[config.mk]
export PLATFORM = asap7
export DESIGN_NAME = four_input_nor_tester_flat
export DESIGN_NICKNAME = d
export VERILOG_FILES = /design/src/rtl/four_input_nor_tester_if.sv /design/src/rtl/four_input_nor_tester.sv /design/src/flat_wrapper.sv
export SDC_FILE = /design/constraint.sdc
export NUM_CORES = 1
export LEC_CHECK = 0
export ABC_AREA = 0
export BUFFER_PORTS_ARGS = -buffer_cell BUFx2_ASAP7_75t_R
export CAP_MARGIN = 5
export CORE_ASPECT_RATIO = 0.8
export CORE_UTILIZATION = 50
export CORNER = BC
export DETAILED_ROUTE_END_ITERATION = 7
export HOLD_SLACK_MARGIN = 3.0
export MAX_ROUTING_LAYER = M5
export PLACE_DENSITY = 0.79
export REMOVE_ABC_BUFFERS = 1
export SYNTH_ARGS = -nofsm -noshare
export SYNTH_HDL_FRONTEND = slang
export SYNTH_SLANG_ARGS = --single-unit
[constraint.sdc]
# times in ps, capacitances in fF
create_clock -name clk -period 430 [get_ports clk]
set_input_delay 86 -clock clk [delete_from_list [all_inputs] [get_ports clk]]
set_output_delay 86 -clock clk [all_outputs]
set_load 2 [all_outputs]
[src/rtl/four_input_nor_tester_if.sv]
`default_nettype none
// ============================================================================
// Module      : four_input_nor_tester_if
// Description : Bundle of the self-test sequencer's control, gate-drive and
//               result signals.
//                 start            - request a full sweep
//                 e                - output of the gate under test
//                 a,b,c,d          - gate inputs (vector bits 3..0)
//                 busy, done       - sweep in progress / end-of-sweep pulse
//                 pass, err_count,
//                 first_fail_vec,
//                 first_fail_valid - held results of the last sweep
//               master : the sequencer (drives the gate, reports results)
//               slave  : the board side (button, gate output, LEDs)
// Revision    : 1.0 - initial release
// ============================================================================
interface four_input_nor_tester_if;
    logic       start;
    logic       e;
    logic       a;
    logic       b;
    logic       c;
    logic       d;
    logic       busy;
    logic       done;
    logic       pass;
    logic [4:0] err_count;
    logic [3:0] first_fail_vec;
    logic       first_fail_valid;

    modport master (
        input  start, e,
        output a, b, c, d, busy, done, pass, err_count,
               first_fail_vec, first_fail_valid
    );

    modport slave (
        output start, e,
        input  a, b, c, d, busy, done, pass, err_count,
               first_fail_vec, first_fail_valid
    );
endinterface
`default_nettype wire

[src/rtl/four_input_nor_tester.sv]
`default_nettype none
// ============================================================================
// Module      : four_input_nor_tester
// Description : Self-test sequencer for a 4-input NOR gate. Steps the gate
//               inputs through all 16 vectors, waits SETTLE_CYCLES clocks per
//               vector, samples e and compares it with ~(a|b|c|d). Reports a
//               mismatch count, the first failing vector and a pass flag.
// Ports       : clk   - system clock, rising edge
//               rst_n - asynchronous active-low reset
//               bus   - four_input_nor_tester_if.master (start, e, a..d,
//                       busy, done, pass, err_count, first_fail_vec,
//                       first_fail_valid)
// Parameters  : SETTLE_CYCLES - clocks between driving a vector and sampling
//                               e (1..15)
// Options     : NOR_TESTER_SYNC_EN - pass e through a two-flop synchronizer;
//                                    each vector then takes two extra clocks
// Revision    : 1.0 - initial release
// ============================================================================
module four_input_nor_tester #(
    parameter int SETTLE_CYCLES = 2
) (
    input  wire logic                  clk,
    input  wire logic                  rst_n,
    four_input_nor_tester_if.master    bus
);

    typedef enum logic [1:0] {
        S_IDLE   = 2'd0,
        S_SETTLE = 2'd1,
        S_CHECK  = 2'd2,
        S_DONE   = 2'd3
    } state_t;

`ifdef NOR_TESTER_SYNC_EN
    // The synchronizer delays e by two clocks, so the settle wait grows to match.
    localparam int c_EXTRA_WAIT = 2;
`else
    localparam int c_EXTRA_WAIT = 0;
`endif

    localparam logic [4:0] c_SETTLE_LAST = 5'(SETTLE_CYCLES + c_EXTRA_WAIT - 1);

    state_t     r_state,  w_state;
    logic [3:0] r_vec,    w_vec;
    logic [4:0] r_cnt,    w_cnt;
    logic [4:0] r_err,    w_err;
    logic [3:0] r_ffv,    w_ffv;
    logic       r_ffvalid, w_ffvalid;
    logic       r_pass,   w_pass;
    logic       r_done,   w_done;
    logic       r_busy,   w_busy;

    logic       w_e;
    logic       w_mismatch;

`ifdef NOR_TESTER_SYNC_EN
    logic [1:0] r_e_sync;

    always_ff @(posedge clk or negedge rst_n) begin
        if (!rst_n) begin
            r_e_sync <= 2'b00;
        end else begin
            r_e_sync <= {r_e_sync[0], bus.e};
        end
    end

    assign w_e = r_e_sync[1];
`else
    assign w_e = bus.e;
`endif

    assign w_mismatch = (w_e != ~(|r_vec));

    // ------------------------------------------------------------------
    // State and result registers
    // ------------------------------------------------------------------
    always_ff @(posedge clk or negedge rst_n) begin
        if (!rst_n) begin
            r_state   <= S_IDLE;
            r_vec     <= 4'd0;
            r_cnt     <= 5'd0;
            r_err     <= 5'd0;
            r_ffv     <= 4'd0;
            r_ffvalid <= 1'b0;
            r_pass    <= 1'b0;
            r_done    <= 1'b0;
            r_busy    <= 1'b0;
        end else begin
            r_state   <= w_state;
            r_vec     <= w_vec;
            r_cnt     <= w_cnt;
            r_err     <= w_err;
            r_ffv     <= w_ffv;
            r_ffvalid <= w_ffvalid;
            r_pass    <= w_pass;
            r_done    <= w_done;
            r_busy    <= w_busy;
        end
    end

    // ------------------------------------------------------------------
    // Next-state and next-output logic
    // ------------------------------------------------------------------
    always_comb begin
        w_state   = r_state;
        w_vec     = r_vec;
        w_cnt     = r_cnt;
        w_err     = r_err;
        w_ffv     = r_ffv;
        w_ffvalid = r_ffvalid;
        w_pass    = r_pass;
        w_done    = 1'b0;

        case (r_state)
            S_IDLE: begin
                w_vec = 4'd0;
                if (bus.start) begin
                    w_err     = 5'd0;
                    w_pass    = 1'b0;
                    w_ffv     = 4'd0;
                    w_ffvalid = 1'b0;
                    w_cnt     = 5'd0;
                    w_state   = S_SETTLE;
                end
            end

            S_SETTLE: begin
                w_cnt = r_cnt + 5'd1;
                if (r_cnt == c_SETTLE_LAST) begin
                    w_state = S_CHECK;
                end
            end

            S_CHECK: begin
                if (w_mismatch) begin
                    // At most 16 mismatches, so 5 bits never overflow.
                    w_err = r_err + 5'd1;
                    if (!r_ffvalid) begin
                        w_ffv     = r_vec;
                        w_ffvalid = 1'b1;
                    end
                end
                if (r_vec == 4'hF) begin
                    w_state = S_DONE;
                end else begin
                    w_vec   = r_vec + 4'd1;
                    w_cnt   = 5'd0;
                    w_state = S_SETTLE;
                end
            end

            S_DONE: begin
                // r_err already includes any mismatch from the final CHECK.
                w_done  = 1'b1;
                w_pass  = (r_err == 5'd0);
                w_vec   = 4'd0;
                w_state = S_IDLE;
            end

            default: begin
                w_state = S_IDLE;
            end
        endcase

        // busy is registered from the next state so it tracks SETTLE/CHECK.
        w_busy = (w_state == S_SETTLE) || (w_state == S_CHECK);
    end

    // ------------------------------------------------------------------
    // Outputs
    // ------------------------------------------------------------------
    assign bus.a                = r_vec[3];
    assign bus.b                = r_vec[2];
    assign bus.c                = r_vec[1];
    assign bus.d                = r_vec[0];
    assign bus.busy             = r_busy;
    assign bus.done             = r_done;
    assign bus.pass             = r_pass;
    assign bus.err_count        = r_err;
    assign bus.first_fail_vec   = r_ffv;
    assign bus.first_fail_valid = r_ffvalid;

endmodule
`default_nettype wire

[src/flat_wrapper.sv]
// flat-port wrapper written by rule: the top's interface ports become plain ports
module four_input_nor_tester_flat 
#(
    parameter int SETTLE_CYCLES = 2
)
  (clk, rst_n, bus_start, bus_e, bus_a, bus_b, bus_c, bus_d, bus_busy, bus_done, bus_pass, bus_err_count, bus_first_fail_vec, bus_first_fail_valid);
  four_input_nor_tester_if bus_i ();
  input  wire logic clk;
  input  wire logic rst_n;
  input wire logic [$bits(bus_i.start)-1:0] bus_start;
  input wire logic [$bits(bus_i.e)-1:0] bus_e;
  output wire logic [$bits(bus_i.a)-1:0] bus_a;
  output wire logic [$bits(bus_i.b)-1:0] bus_b;
  output wire logic [$bits(bus_i.c)-1:0] bus_c;
  output wire logic [$bits(bus_i.d)-1:0] bus_d;
  output wire logic [$bits(bus_i.busy)-1:0] bus_busy;
  output wire logic [$bits(bus_i.done)-1:0] bus_done;
  output wire logic [$bits(bus_i.pass)-1:0] bus_pass;
  output wire logic [$bits(bus_i.err_count)-1:0] bus_err_count;
  output wire logic [$bits(bus_i.first_fail_vec)-1:0] bus_first_fail_vec;
  output wire logic [$bits(bus_i.first_fail_valid)-1:0] bus_first_fail_valid;
  assign bus_i.start = bus_start;
  assign bus_i.e = bus_e;
  assign bus_a = bus_i.a;
  assign bus_b = bus_i.b;
  assign bus_c = bus_i.c;
  assign bus_d = bus_i.d;
  assign bus_busy = bus_i.busy;
  assign bus_done = bus_i.done;
  assign bus_pass = bus_i.pass;
  assign bus_err_count = bus_i.err_count;
  assign bus_first_fail_vec = bus_i.first_fail_vec;
  assign bus_first_fail_valid = bus_i.first_fail_valid;
  four_input_nor_tester #(.SETTLE_CYCLES(SETTLE_CYCLES)) u_core (.clk(clk), .rst_n(rst_n), .bus(bus_i));
endmodule
After elaboration in Yosys (flattened, before gate mapping)
Index checks and enable logic that the tools add are counted.
{ "word_totals": {"elab_cells": 59, "regBits": 24, "in_bits": 4} }
{ "op_classes": {"n_addsub": 3, "reduce_logical": 14, "bitwise": 1, "eq_ne": 12, "muxes": 20} }
{ "op_table": {"columns": ["operator", "n"], "rows": [
  ["$mux W4", 4],
  ["$pmux W4 S2", 2],
  ["$mux W5", 3],
  ["$pmux W5 S3", 1],
  ["$add A5 B1 Y5 const B", 2],
  ["$pmux W5 S2", 1],
  ["$pmux W2 S4", 1],
  ["$eq A2 B2 Y1 const B", 3],
  ["$mux W2", 3],
  ["$ne A2 B2 Y1 const B", 3],
  ["$reduce_and A3 Y1", 2],
  ["$reduce_bool A2 Y1", 3],
  ["$eq A5 B1 Y1 const B", 1],
  ["$logic_not A5 Y1", 1],
  ["$add A4 B1 Y4 const B", 1],
  ["$eq A2 B1 Y1 const B", 2],
  ["$eq A4 B4 Y1 const B", 1],
  ["$pmux W1 S2", 2],
  ["$reduce_and A2 Y1", 2],
  ["$reduce_and A4 Y1", 1],
  ["$reduce_or A4 Y1", 1],
  ["$mux W1", 3],
  ["$reduce_bool A3 Y1", 1],
  ["$logic_not A2 Y1", 1],
  ["other kinds (5)", 5]
]} }

Longest topological paths before layout
Gate-level depths: netlist of run 1.
{ "logic_depth": {"ltp_word": 5, "mapped_depth": 6, "ltp_nobuf": 5} }

Least setup slack after synthesis of run 1
OpenSTA, ideal clock, no wires.
{ "synth_path": {"path_type": "input port to flip-flop", "start": "input bus_e", "end": "register u_core.r_err[1], in the netlist u_core.bus.err_count[1]", "path_slack_ps": 251.3, "path_buffers": 0, "arrival_ps": 163.8, "setup_ps": 14.9, "stages": 4, "path_cell_list": "INVx1 XNOR2x2 OAI21x1 AO221x1"} }
{ "synth_via": {"elab_chain_len": 3} }
{ "synth_rtl": {"columns": ["element", "line", "source"], "rows": [
  ["from (decl)", "flat_wrapper.sv:11", "input wire logic [$bits(bus_i.e)-1:0] bus_e;"],
  ["$ne A1 B1 Y1", "four_input_nor_tester.sv:72", "assign w_mismatch = (w_e != ~(|r_vec));"],
  ["$ne A2 B1 Y1 (no source line)", null, null],
  ["$reduce_and A3 Y1 (no source line)", null, null],
  ["to (signal assigned)", "four_input_nor_tester.sv:92", "r_err <= w_err;"],
  ["to (decl)", "four_input_nor_tester.sv:46", "logic [4:0] r_err, w_err;"]
]} }
Every way passes these cells.
A chain may end at the register's enable or synchronous reset.

Worst setup path in the final report of run 1
{ "layout_path": {"start": "register u_core.r_vec[0]", "end": "output bus_d"} }
{ "layout_lines": {"columns": ["element", "line", "source"], "rows": [
  ["from (decl)", "four_input_nor_tester.sv:44", "logic [3:0] r_vec, w_vec;"],
  ["from (signal assigned)", "four_input_nor_tester.sv:90", "r_vec <= w_vec;"],
  ["to (decl)", "flat_wrapper.sv:15", "output wire logic [$bits(bus_i.d)-1:0] bus_d;"]
]} }
No word-level cell between the ends.

==> out/metrics.csv, run 1 <==
metric,value,unit
IO Count,21,
DRC Markers,0,
core area,38.2,um^2
"CP delay by family, top",flip-flops,
M2 wire length,157,um
WP buf/inv,2,
Setup WS pre-CTS,228,ps
WHS,38.9,ps
Die W,9.13,um
r2r startpoint,u_core.r_state[0],
Worst Hold Class,reg -> reg,
DR iter-0 viols,40,
Die Span Y,7.70,um
Setup Total Neg Slack,0,ps
Max Slew Vio Count,0,
cell area after placement,23.4,um^2
design area,23.7,um^2
total die area,70.3,um^2
Synth Register Bits,24,
"CTS clk-pin slew, worst paths",33,ps
critical path launch point type,flip-flop,
detailed placement HPWL,291,um
Max Cap Violations,0,
CTS tree,done,
crit path kind,reg -> out,
sequential fraction of the synthesis area,0.447,
final wirelength,381,um
Crit path largest cell delay,68,ps
Worst setup startpoint,u_core.r_vec[0],
largest buffer count on any clock path,2,
main combinational cell family by area after synthesis,simple AND/OR/NAND/NOR gates,
Fin. Hold Viols,0,
postcts setup bufs,0,
"Min Clock Period, post-route",231,ps
HP Start,u_core.bus.first_fail_vec[2],
critical path data required time,344,ps
CTS Sinks,24,
port buffer count,20,
CTS H-tree lvls,1,
vias in the first global route,1334,
CTS Buf Count,3,
WL per Instance,1.67,um
peak supply drop,1520,uV
GRT overflow,0,
Final #Nets,193,
outcome,"complete, no violations",
Worst Path Arrival,145,ps
initial core utilization,0.532,
DRT Pass-1 Iters,3,
max_slew headroom,0.747,
WL M4,23,um
Tot GR Track Use,0.0898,
xor and xnor area share after synthesis,0.0237,
compound-gate portion of the synthesized area,0.214,
worst skew pair latency,38,ps
Crit. End Element,primary output,
Adder-Cell Fraction of Synth Area,0,
RSZ-0062 raised after global routing,false,
# setup viols final,0,
Clock Skews,4.88,ps
leakage power,11.9,nW
M3 wire length,192,um
Clock Tree Root,BUFx2,
area of the mapped netlist,20.3,um^2
worst path cell trace,INVx1 > BUFx2,
Crit-path slowest cell,DFFASRHQNx1,
crit path max fanout,8,
post-cts gate resize count,0,
Vias per Instance,6.64,
Top Metal Used,M5,
routability cong.,0.592,
hold_buf cts,0,
"Avg Cell Area, Syn",0.139,um^2
Simple-Gate Fraction of Synth Area,0.218,
pwr/cell area,5830,mW/mm^2
routed via count,1515,
number of antenna diodes,0,
Final WS setup,199,ps
Fmax,4330,MHz
largest net degree at the start of global routing,25,
Worst-Margin Slew,81.0,ps
warnings from Yosys,1,
FP Rows,20,
library cells used by synthesis,34,
fraction of layout cells with a size suffix above 1,0.255,
Cells after Synth,146,
area grow syn2layout,16.4,%
first-pass GRT wire length,630,um
Final ANT Viol Nets,0,
Final Cycle Share,0.537,
-- layout by cell type, fill, tap and decap left out, types with 4 or more instances in the layout --
cell,Yosys,final
INVx1,29,29
TIEHIx1,1,24
OR4x1,9,9
OR3x1,9,9
BUFx2,2,23
AND3x1,5,5
AND2x2,4,4
NAND2x1,5,5
AO21x1,14,14
OA21x2,5,5
OAI21x1,5,5
DFFASRHQNx1,24,24
-- layout make-up --
| cell class | count | area, um^2 |
|---|---|---|
| clock buffers | 3 | 0.219 |
| clock inverters | 1 | 0.0729 |
| fillers | 195 | 14.5 |
| inverters | 30 | 1.34 |
| multi-input cells | 86 | 9.27 |
| flip-flops and latches | 24 | 9.10 |
| well taps | 40 | 1.17 |
| tie cells | 24 | 1.05 |
| repair buffers | 20 | 1.46 |
-- routing by layer --
layer,GRT usage,vias up
M1,-,567
M2,0.159,855
M3,0.139,79
M4,0.0226,14
M5,0.0144,0
M6,-,0
M7,-,-
-- state kept, by name (all words and copies together) (netlist names) --
signal                       count
u_core.r_vec                     4
u_core.bus.first_fail_valid      1
u_core.r_state                   2
u_core.bus.done                  1
u_core.bus.first_fail_vec        4
u_core.bus.pass                  1
u_core.bus.busy                  1
u_core.r_cnt                     5
u_core.bus.err_count             5
-- report_power, final --
part	total, mW	internal (mW)	leakage (nW)	switching (mW)
sequential	0.0718	0.0655	2.65	0.00625
combinational	0.0293	0.0129	9.10	0.0164
clock	0.0370	0.0109	0.179	0.0261
-- cell usage after synthesis, drive strengths merged --
cell type | instances | area, um^2
BUF | 5 | 0.583
OR2 | 1 | 0.0875
NOR2 | 1 | 0.0875
AO31 | 1 | 0.233
AO221 | 2 | 0.306
OAI21 | 5 | 0.583
OR3 | 10 | 0.889
OA211 | 2 | 0.233
AND4 | 4 | 0.423
OA31 | 1 | 0.219
AND3 | 5 | 0.437
AND5 | 3 | 0.350
AO21 | 14 | 1.22
DFFASRHQN | 24 | 9.10
NAND2 | 6 | 0.583
AOI221 | 1 | 0.204
AOI21 | 3 | 0.350
XOR2 | 1 | 0.160
AND2 | 5 | 0.496
OA22 | 1 | 0.146
XNOR2 | 2 | 0.321
TIEHI | 1 | 0.0437
NOR3 | 1 | 0.160
AO32 | 3 | 0.350
OR4 | 9 | 0.919
INV | 30 | 1.34
OA21 | 5 | 0.510
-- path summary, 6_finish.rpt --
check / slack (ps) / to / cells after the start
min in group asynchronous: 55 / u_core.r_vec[1] / 1
worst max register to register: 224 / u_core.r_cnt[0] / 4
max in group asynchronous: 357 / u_core.r_cnt[3] / 1
worst max-delay path: 199 / bus_d / 2
worst min register to register: 39 / u_core.bus.first_fail_vec[2] / 1
worst min-delay path: 39 / u_core.bus.first_fail_vec[2] / 1
-- metrics by stage --
stage / utilization / power [mW] / instances
CTS: 0.620 / 0.139 / 228
floorplan: - / 0.0916 / 164
detailed placement: 0.612 / 0.103 / 224
global placement: 0.612 / 0.102 / 224
global route: 0.620 / 0.142 / 228
finish: 0.620 / 0.138 / 228
-- logic make-up after synthesis --
| group | after synthesis |
|---|---|
| DFF | 24 |
| and+or+nand+nor | 45 |
| xor gates and xnor gates | 3 |
| AOI/OAI and AO/OA | 38 |
| other | 1 |
| buffers and inverters | 35 |
Note: power is estimated with default switching activity, not from simulation.
==> run 2: changes to the inputs <==
==> constraint.sdc (replaced) <==
# times in ps, capacitances in fF
create_clock -name clk -period 228 [get_ports clk]
set_input_delay 45.6 -clock clk [delete_from_list [all_inputs] [get_ports clk]]
set_output_delay 45.6 -clock clk [all_outputs]
set_load 2 [all_outputs]
==> out/metrics.csv, run 2 (same netlist as run 1, synthesis figures left out) <==
metric,value,unit
leakage power,12.6,nW
Crit path largest cell delay,60,ps
M3 Resource Use GR,0.142,
CTS H-tree lvls,1,
Vias per Instance,6.50,
WHS,12.7,ps
largest net degree at the start of global routing,25,
post-cts gate resize count,0,
DRT Pass-1 Iters,2,
"most common cell after layout, fill and taps aside",INVx1,
DR iter-0 viols,66,
CTS tree,done,
fraction of layout cells with a size suffix above 1,0.271,
core area,38.2,um^2
Worst-Margin Slew,80.9,ps
total die area,70.3,um^2
largest buffer count on any clock path,2,
GR Layer Usage M4,0.0226,
cell area after placement,23.7,um^2
postcts setup bufs,0,
peak supply drop,2930,uV
Clock Skews,2.95,ps
routed via count,1509,
number of antenna diodes,0,
WL per Instance,1.68,um
vias in the first global route,1379,
initial core utilization,0.532,
Tot GR Track Use,0.0933,
critical path data required time,254,ps
Max Cap Violations,0,
"CTS clk-pin slew, worst paths",29,ps
pwr/cell area,11500,mW/mm^2
most frequent cells in the layout,"INVx1, DFFASRHQNx1, TIEHIx1, BUFx2, AO21x1",
CTS Buf Count,3,
max_slew headroom,0.747,
IO Count,21,
Most Crowded Layer GR,M2,
Crit-path slowest cell,DFFASRHQNx1,
Worst Hold Class,in -> async,
Final Cycle Share,0.840,
first-pass GRT wire length,642,um
RSZ-0062 raised after global routing,false,
Pwr Total,0.277,mW
FP Rows,20,
CTS Sinks,24,
Fin. Hold Viols,0,
worst path cell trace,OR3x1 > OR4x1 > NAND2x2 > AND3x1,
M2 track demand over resource,0.162,
final wirelength,390,um
design area,24.1,um^2
routability cong.,0.604,
Final #Nets,197,
Die Span Y,7.70,um
Setup Total Neg Slack,0,ps
port buffer count,20,
Fmax,5220,MHz
critical path launch point type,flip-flop,
crit path kind,reg -> reg,
worst skew pair latency,37,ps
detailed placement HPWL,314,um
# setup viols final,0,
Final ANT Viol Nets,0,
GRT overflow,0,
Die W,9.13,um
hold_buf cts,0,
crit path max fanout,9,
outcome,"complete, no violations",
DRC Markers,0,
Crit. End Element,flip-flop,
area grow syn2layout,18.6,%
Max Slew Vio Count,0,
Worst Path Arrival,218,ps
"Min Clock Period, post-route",191,ps
Clock Tree Root,BUFx2,
## run 2: cell types whose count changed in the layout (fill, tap and decap cells not counted)
cell / delta
INVx3: -1
BUFx8: +1
BUFx3: +4
## run 2: power by group
| part | leakage, nW | switching (mW) | internal [mW] | total (mW) |
|---|---|---|---|---|
| Combinational | 9.62 | 0.0307 | 0.0243 | 0.0550 |
| Clock | 0.283 | 0.0483 | 0.0378 | 0.0861 |
| Sequential | 2.65 | 0.0120 | 0.124 | 0.136 |
| Total | 12.6 | 0.0910 | 0.186 | 0.277 |
## run 2: through the flow
stage	utilization	instances	worst slack, ps
finish	0.632	232	36.5
global route	0.632	232	32.0
CTS	0.632	232	37.8
detailed placement	0.621	228	40.7
global placement	0.621	228	44.7
floorplan	-	164	39.5
## run 2: path summary, 6_finish.rpt
kind | cells after the start | end | start | slack, ps
setup / recovery | 4 | u_core.r_cnt[0] | u_core.r_vec[2] | 37
hold / removal | 1 | u_core.bus.err_count[2] | rst_n | 13
setup reg to reg | 4 | u_core.r_cnt[0] | u_core.r_vec[2] | 37
hold reg to reg | 1 | u_core.bus.first_fail_vec[2] | u_core.bus.first_fail_vec[2] | 39
max in group asynchronous | 1 | u_core.bus.done | rst_n | 193
min in group clk | 1 | u_core.bus.first_fail_vec[2] | u_core.bus.first_fail_vec[2] | 39
## run 2: layout make-up
cell class / count / area, um^2
Clock buffer: 4 / 0.394
Fill cell: 194 / 14.1
Inverter: 30 / 1.34
Multi-Input combinational cell: 86 / 9.27
Sequential cell: 24 / 9.10
Tap cell: 40 / 1.17
Tie cell: 24 / 1.05
Timing Repair Buffer: 24 / 1.81
## run 2: per-layer routing
layer  up-vias  wire (um)
M1         575          -
M6           0          0
M3         105        192
M2         815        141
M4          14         44
M5           0         12
M7           -          0
## run 2: worst max-delay path: cells and delay by family (launching register included)
family | cells | cell delay (ps)
AND/OR/NAND/NOR | 4 | 119
flip-flops | 1 | 60
==> run 3: changes to the inputs <==
--- a/config.mk
+++ b/config.mk
@@ -5,7 +5,7 @@
 export SDC_FILE = /design/constraint.sdc
 export NUM_CORES = 1
 export LEC_CHECK = 0
-export ABC_AREA = 0
+export ABC_AREA = 1
 export BUFFER_PORTS_ARGS = -buffer_cell BUFx2_ASAP7_75t_R
 export CAP_MARGIN = 5
 export CORE_ASPECT_RATIO = 0.8
==> constraint.sdc (replaced) <==
# times in ps, capacitances in fF
create_clock -name clk -period 190 [get_ports clk]
set_input_delay 38 -clock clk [delete_from_list [all_inputs] [get_ports clk]]
set_output_delay 38 -clock clk [all_outputs]
set_load 2 [all_outputs]
==> out/metrics.csv, run 3 <==
metric,value,unit
final wirelength,348,um
post-layout util,0.643,
pwr/cell area,17600,mW/mm^2
WP buf/inv,1,
Fin. Hold Viols,0,
outcome,"complete, no violations",
cell area after placement,23.9,um^2
worst path cell trace,NAND2x1 > NOR3x1 > NOR3x1 > INVx1 > OAI22x1,
post-cts gate resize count,0,
Worst R2R Path Depth,5,
top post-synthesis cells by count,"INVx1, DFFASRHQNx1, OAI21x1",
Die Span Y,7.65,um
initial core utilization,0.527,
Crit path largest cell delay,62,ps
cell mode on critical path,NOR3x1,
GRT overflow,0,
Max Slew Vio Count,0,
Final #Nets,196,
crit path kind,reg -> reg,
leakage power,12.4,nW
total die area,69.3,um^2
first-pass GRT wire length,581,um
# setup viols final,0,
port buffer count,20,
Fmax,5410,MHz
most frequent cell after synthesis,INVx1,
Worst-Margin Slew,76.3,ps
CTS tree,done,
largest net degree at the start of global routing,25,
fraction of layout cells with a size suffix above 1,0.262,
routability cong.,0.532,
FP Rows,20,
"CTS clk-pin slew, worst paths",32,ps
Reg2Reg Setup Slack,5,ps
Clock Tree Root,BUFx2,
core area,37.9,um^2
Cells after Synth,139,
DRT Pass-1 Iters,3,
WL per Instance,1.51,um
"CP delay by family, top",simple AND/OR/NAND/NOR gates,
share of the synthesized area in the top cell type,0.456,
Tot GR Track Use,0.0866,
DRC Markers,0,
Clock Skews,4.42,ps
r2r startpoint,u_core.r_vec[1],
Final ANT Viol Nets,0,
Worst Hold Class,in -> async,
"Min Clock Period, post-route",185,ps
sequential fraction of the synthesis area,0.456,
Max Cap Violations,0,
largest buffer count on any clock path,2,
Crit-path slowest cell,DFFASRHQNx1,
CTS H-tree lvls,1,
Die W,9.06,um
Worst Path Arrival,207,ps
M3 wire length,179,um
peak supply drop,5410,uV
Final Cycle Share,0.974,
area of the mapped netlist,20.0,um^2
"most common cell after layout, fill and taps aside",INVx1,
CTS Buf Count,3,
CTS Sinks,24,
postcts setup bufs,0,
WL M4,28,um
Synth Register Bits,24,
IO Count,21,
DR iter-0 viols,29,
worst skew pair latency,37,ps
routed via count,1334,
Synth area leader,DFFASRHQNx1,
hold_buf cts,0,
number of antenna diodes,0,
warnings from Yosys,1,
main area contributors after synthesis,"DFFASRHQNx1, OAI21x1, INVx1",
vias in the first global route,1347,
library cells used by synthesis,28,
detailed placement HPWL,275,um
area grow syn2layout,22.1,%
critical path launch point type,flip-flop,
design area,24.4,um^2
R2R Path End,u_core.bus.err_count[1],
"Avg Cell Area, Syn",0.144,um^2
post-synthesis async set-or-reset flop share,1.00,
crit path max fanout,5,
Synth Flop Type,DFFASRHQNx1,
Crit. End Element,flip-flop,
M2 wire length,131,um
most frequent cells in the layout,"INVx1, DFFASRHQNx1, TIEHIx1, BUFx2, OAI21x1",
Vias per Instance,5.77,
critical path data required time,212,ps
max_slew headroom,0.762,
-- run 3: changes by cell type after synthesis, moves of 3 or more --
| cell | before | now |
|---|---|---|
| NAND2x1 | 5 | 14 |
| NOR2x1 | 1 | 6 |
| OAI22x1 | 0 | 6 |
| AO21x1 | 14 | 7 |
| OA21x2 | 5 | 2 |
| OR3x1 | 9 | 0 |
| NOR2x2 | 0 | 4 |
| OR4x1 | 9 | 1 |
| OAI21x1 | 5 | 16 |
| AND4x1 | 3 | 0 |
| XOR2x2 | 1 | 4 |
-- run 3: worst max path at each step --
stage / startpoint / end / slack, ps / depth (start not counted)
4_1_cts: u_core.r_vec[0] / u_core.bus.err_count[1] / 7 / 5
3_5_place_dp: u_core.r_vec[0] / u_core.bus.err_count[2] / 12 / 5
3_3_place_gp: u_core.r_state[1] / u_core.r_cnt[0] / 18 / 6
2_1_floorplan: u_core.r_state[0] / u_core.bus.err_count[1] / 13 / 6
5_1_grt: u_core.r_vec[1] / u_core.bus.err_count[1] / -1 / 5
6_report: u_core.r_vec[1] / u_core.bus.err_count[1] / 5 / 5
-- run 3: cells by family (layout without fill, tap and decap cells) --
family                 Yosys count  count (layout)  share of synthesized area
XOR/XNOR                         5               5                     0.0402
AO/OA/AOI/OAI                   37              37                      0.214
AND/OR/NAND/NOR                 41              41                      0.213
buffers and inverters           31              60                     0.0752
other                            1              24                    0.00219
flip-flops                      24              24                      0.456
-- run 3: layout make-up --
cell class / count / area [um^2]
multi-input cells: 83 / 9.32
well taps: 40 / 1.17
clock buffers: 4 / 0.394
flip-flops and latches: 24 / 9.10
inverters: 30 / 1.36
fillers: 199 / 13.5
repair buffers: 26 / 1.98
tie cells: 24 / 1.05
-- run 3: power breakdown --
group | internal (mW) | leakage, nW | switching [mW]
sequential | 0.172 | 2.78 | 0.0235
combinational | 0.0612 | 9.35 | 0.0687
clock | 0.0453 | 0.283 | 0.0580
-- run 3: metal layers --
metal  vias to the layer above  track usage  share of wire
M1                         527            -              -
M2                         728        0.147           0.38
M3                          65        0.140           0.51
M4                          14       0.0251          0.080
M5                           0       0.0107          0.023
M6                           0            -              0
M7                           -            -              0
-- run 3: per-stage QoR --
| step | total power, mW | worst slack (ps) | hold WS, ps | std cells | TNS [ps] |
|---|---|---|---|---|---|
| floorplan | 0.292 | 12.6 | 21.1 | 161 | 0 |
| global placement | 0.327 | 18.1 | 40.8 | 226 | 0 |
| detailed placement | 0.331 | 12.2 | 41.7 | 226 | 0 |
| CTS | 0.432 | 6.93 | 8.00 | 230 | 0 |
| global route | 0.445 | -1.08 | 7.39 | 231 | -1.84 |
| finish | 0.428 | 4.99 | 8.32 | 231 | 0 |
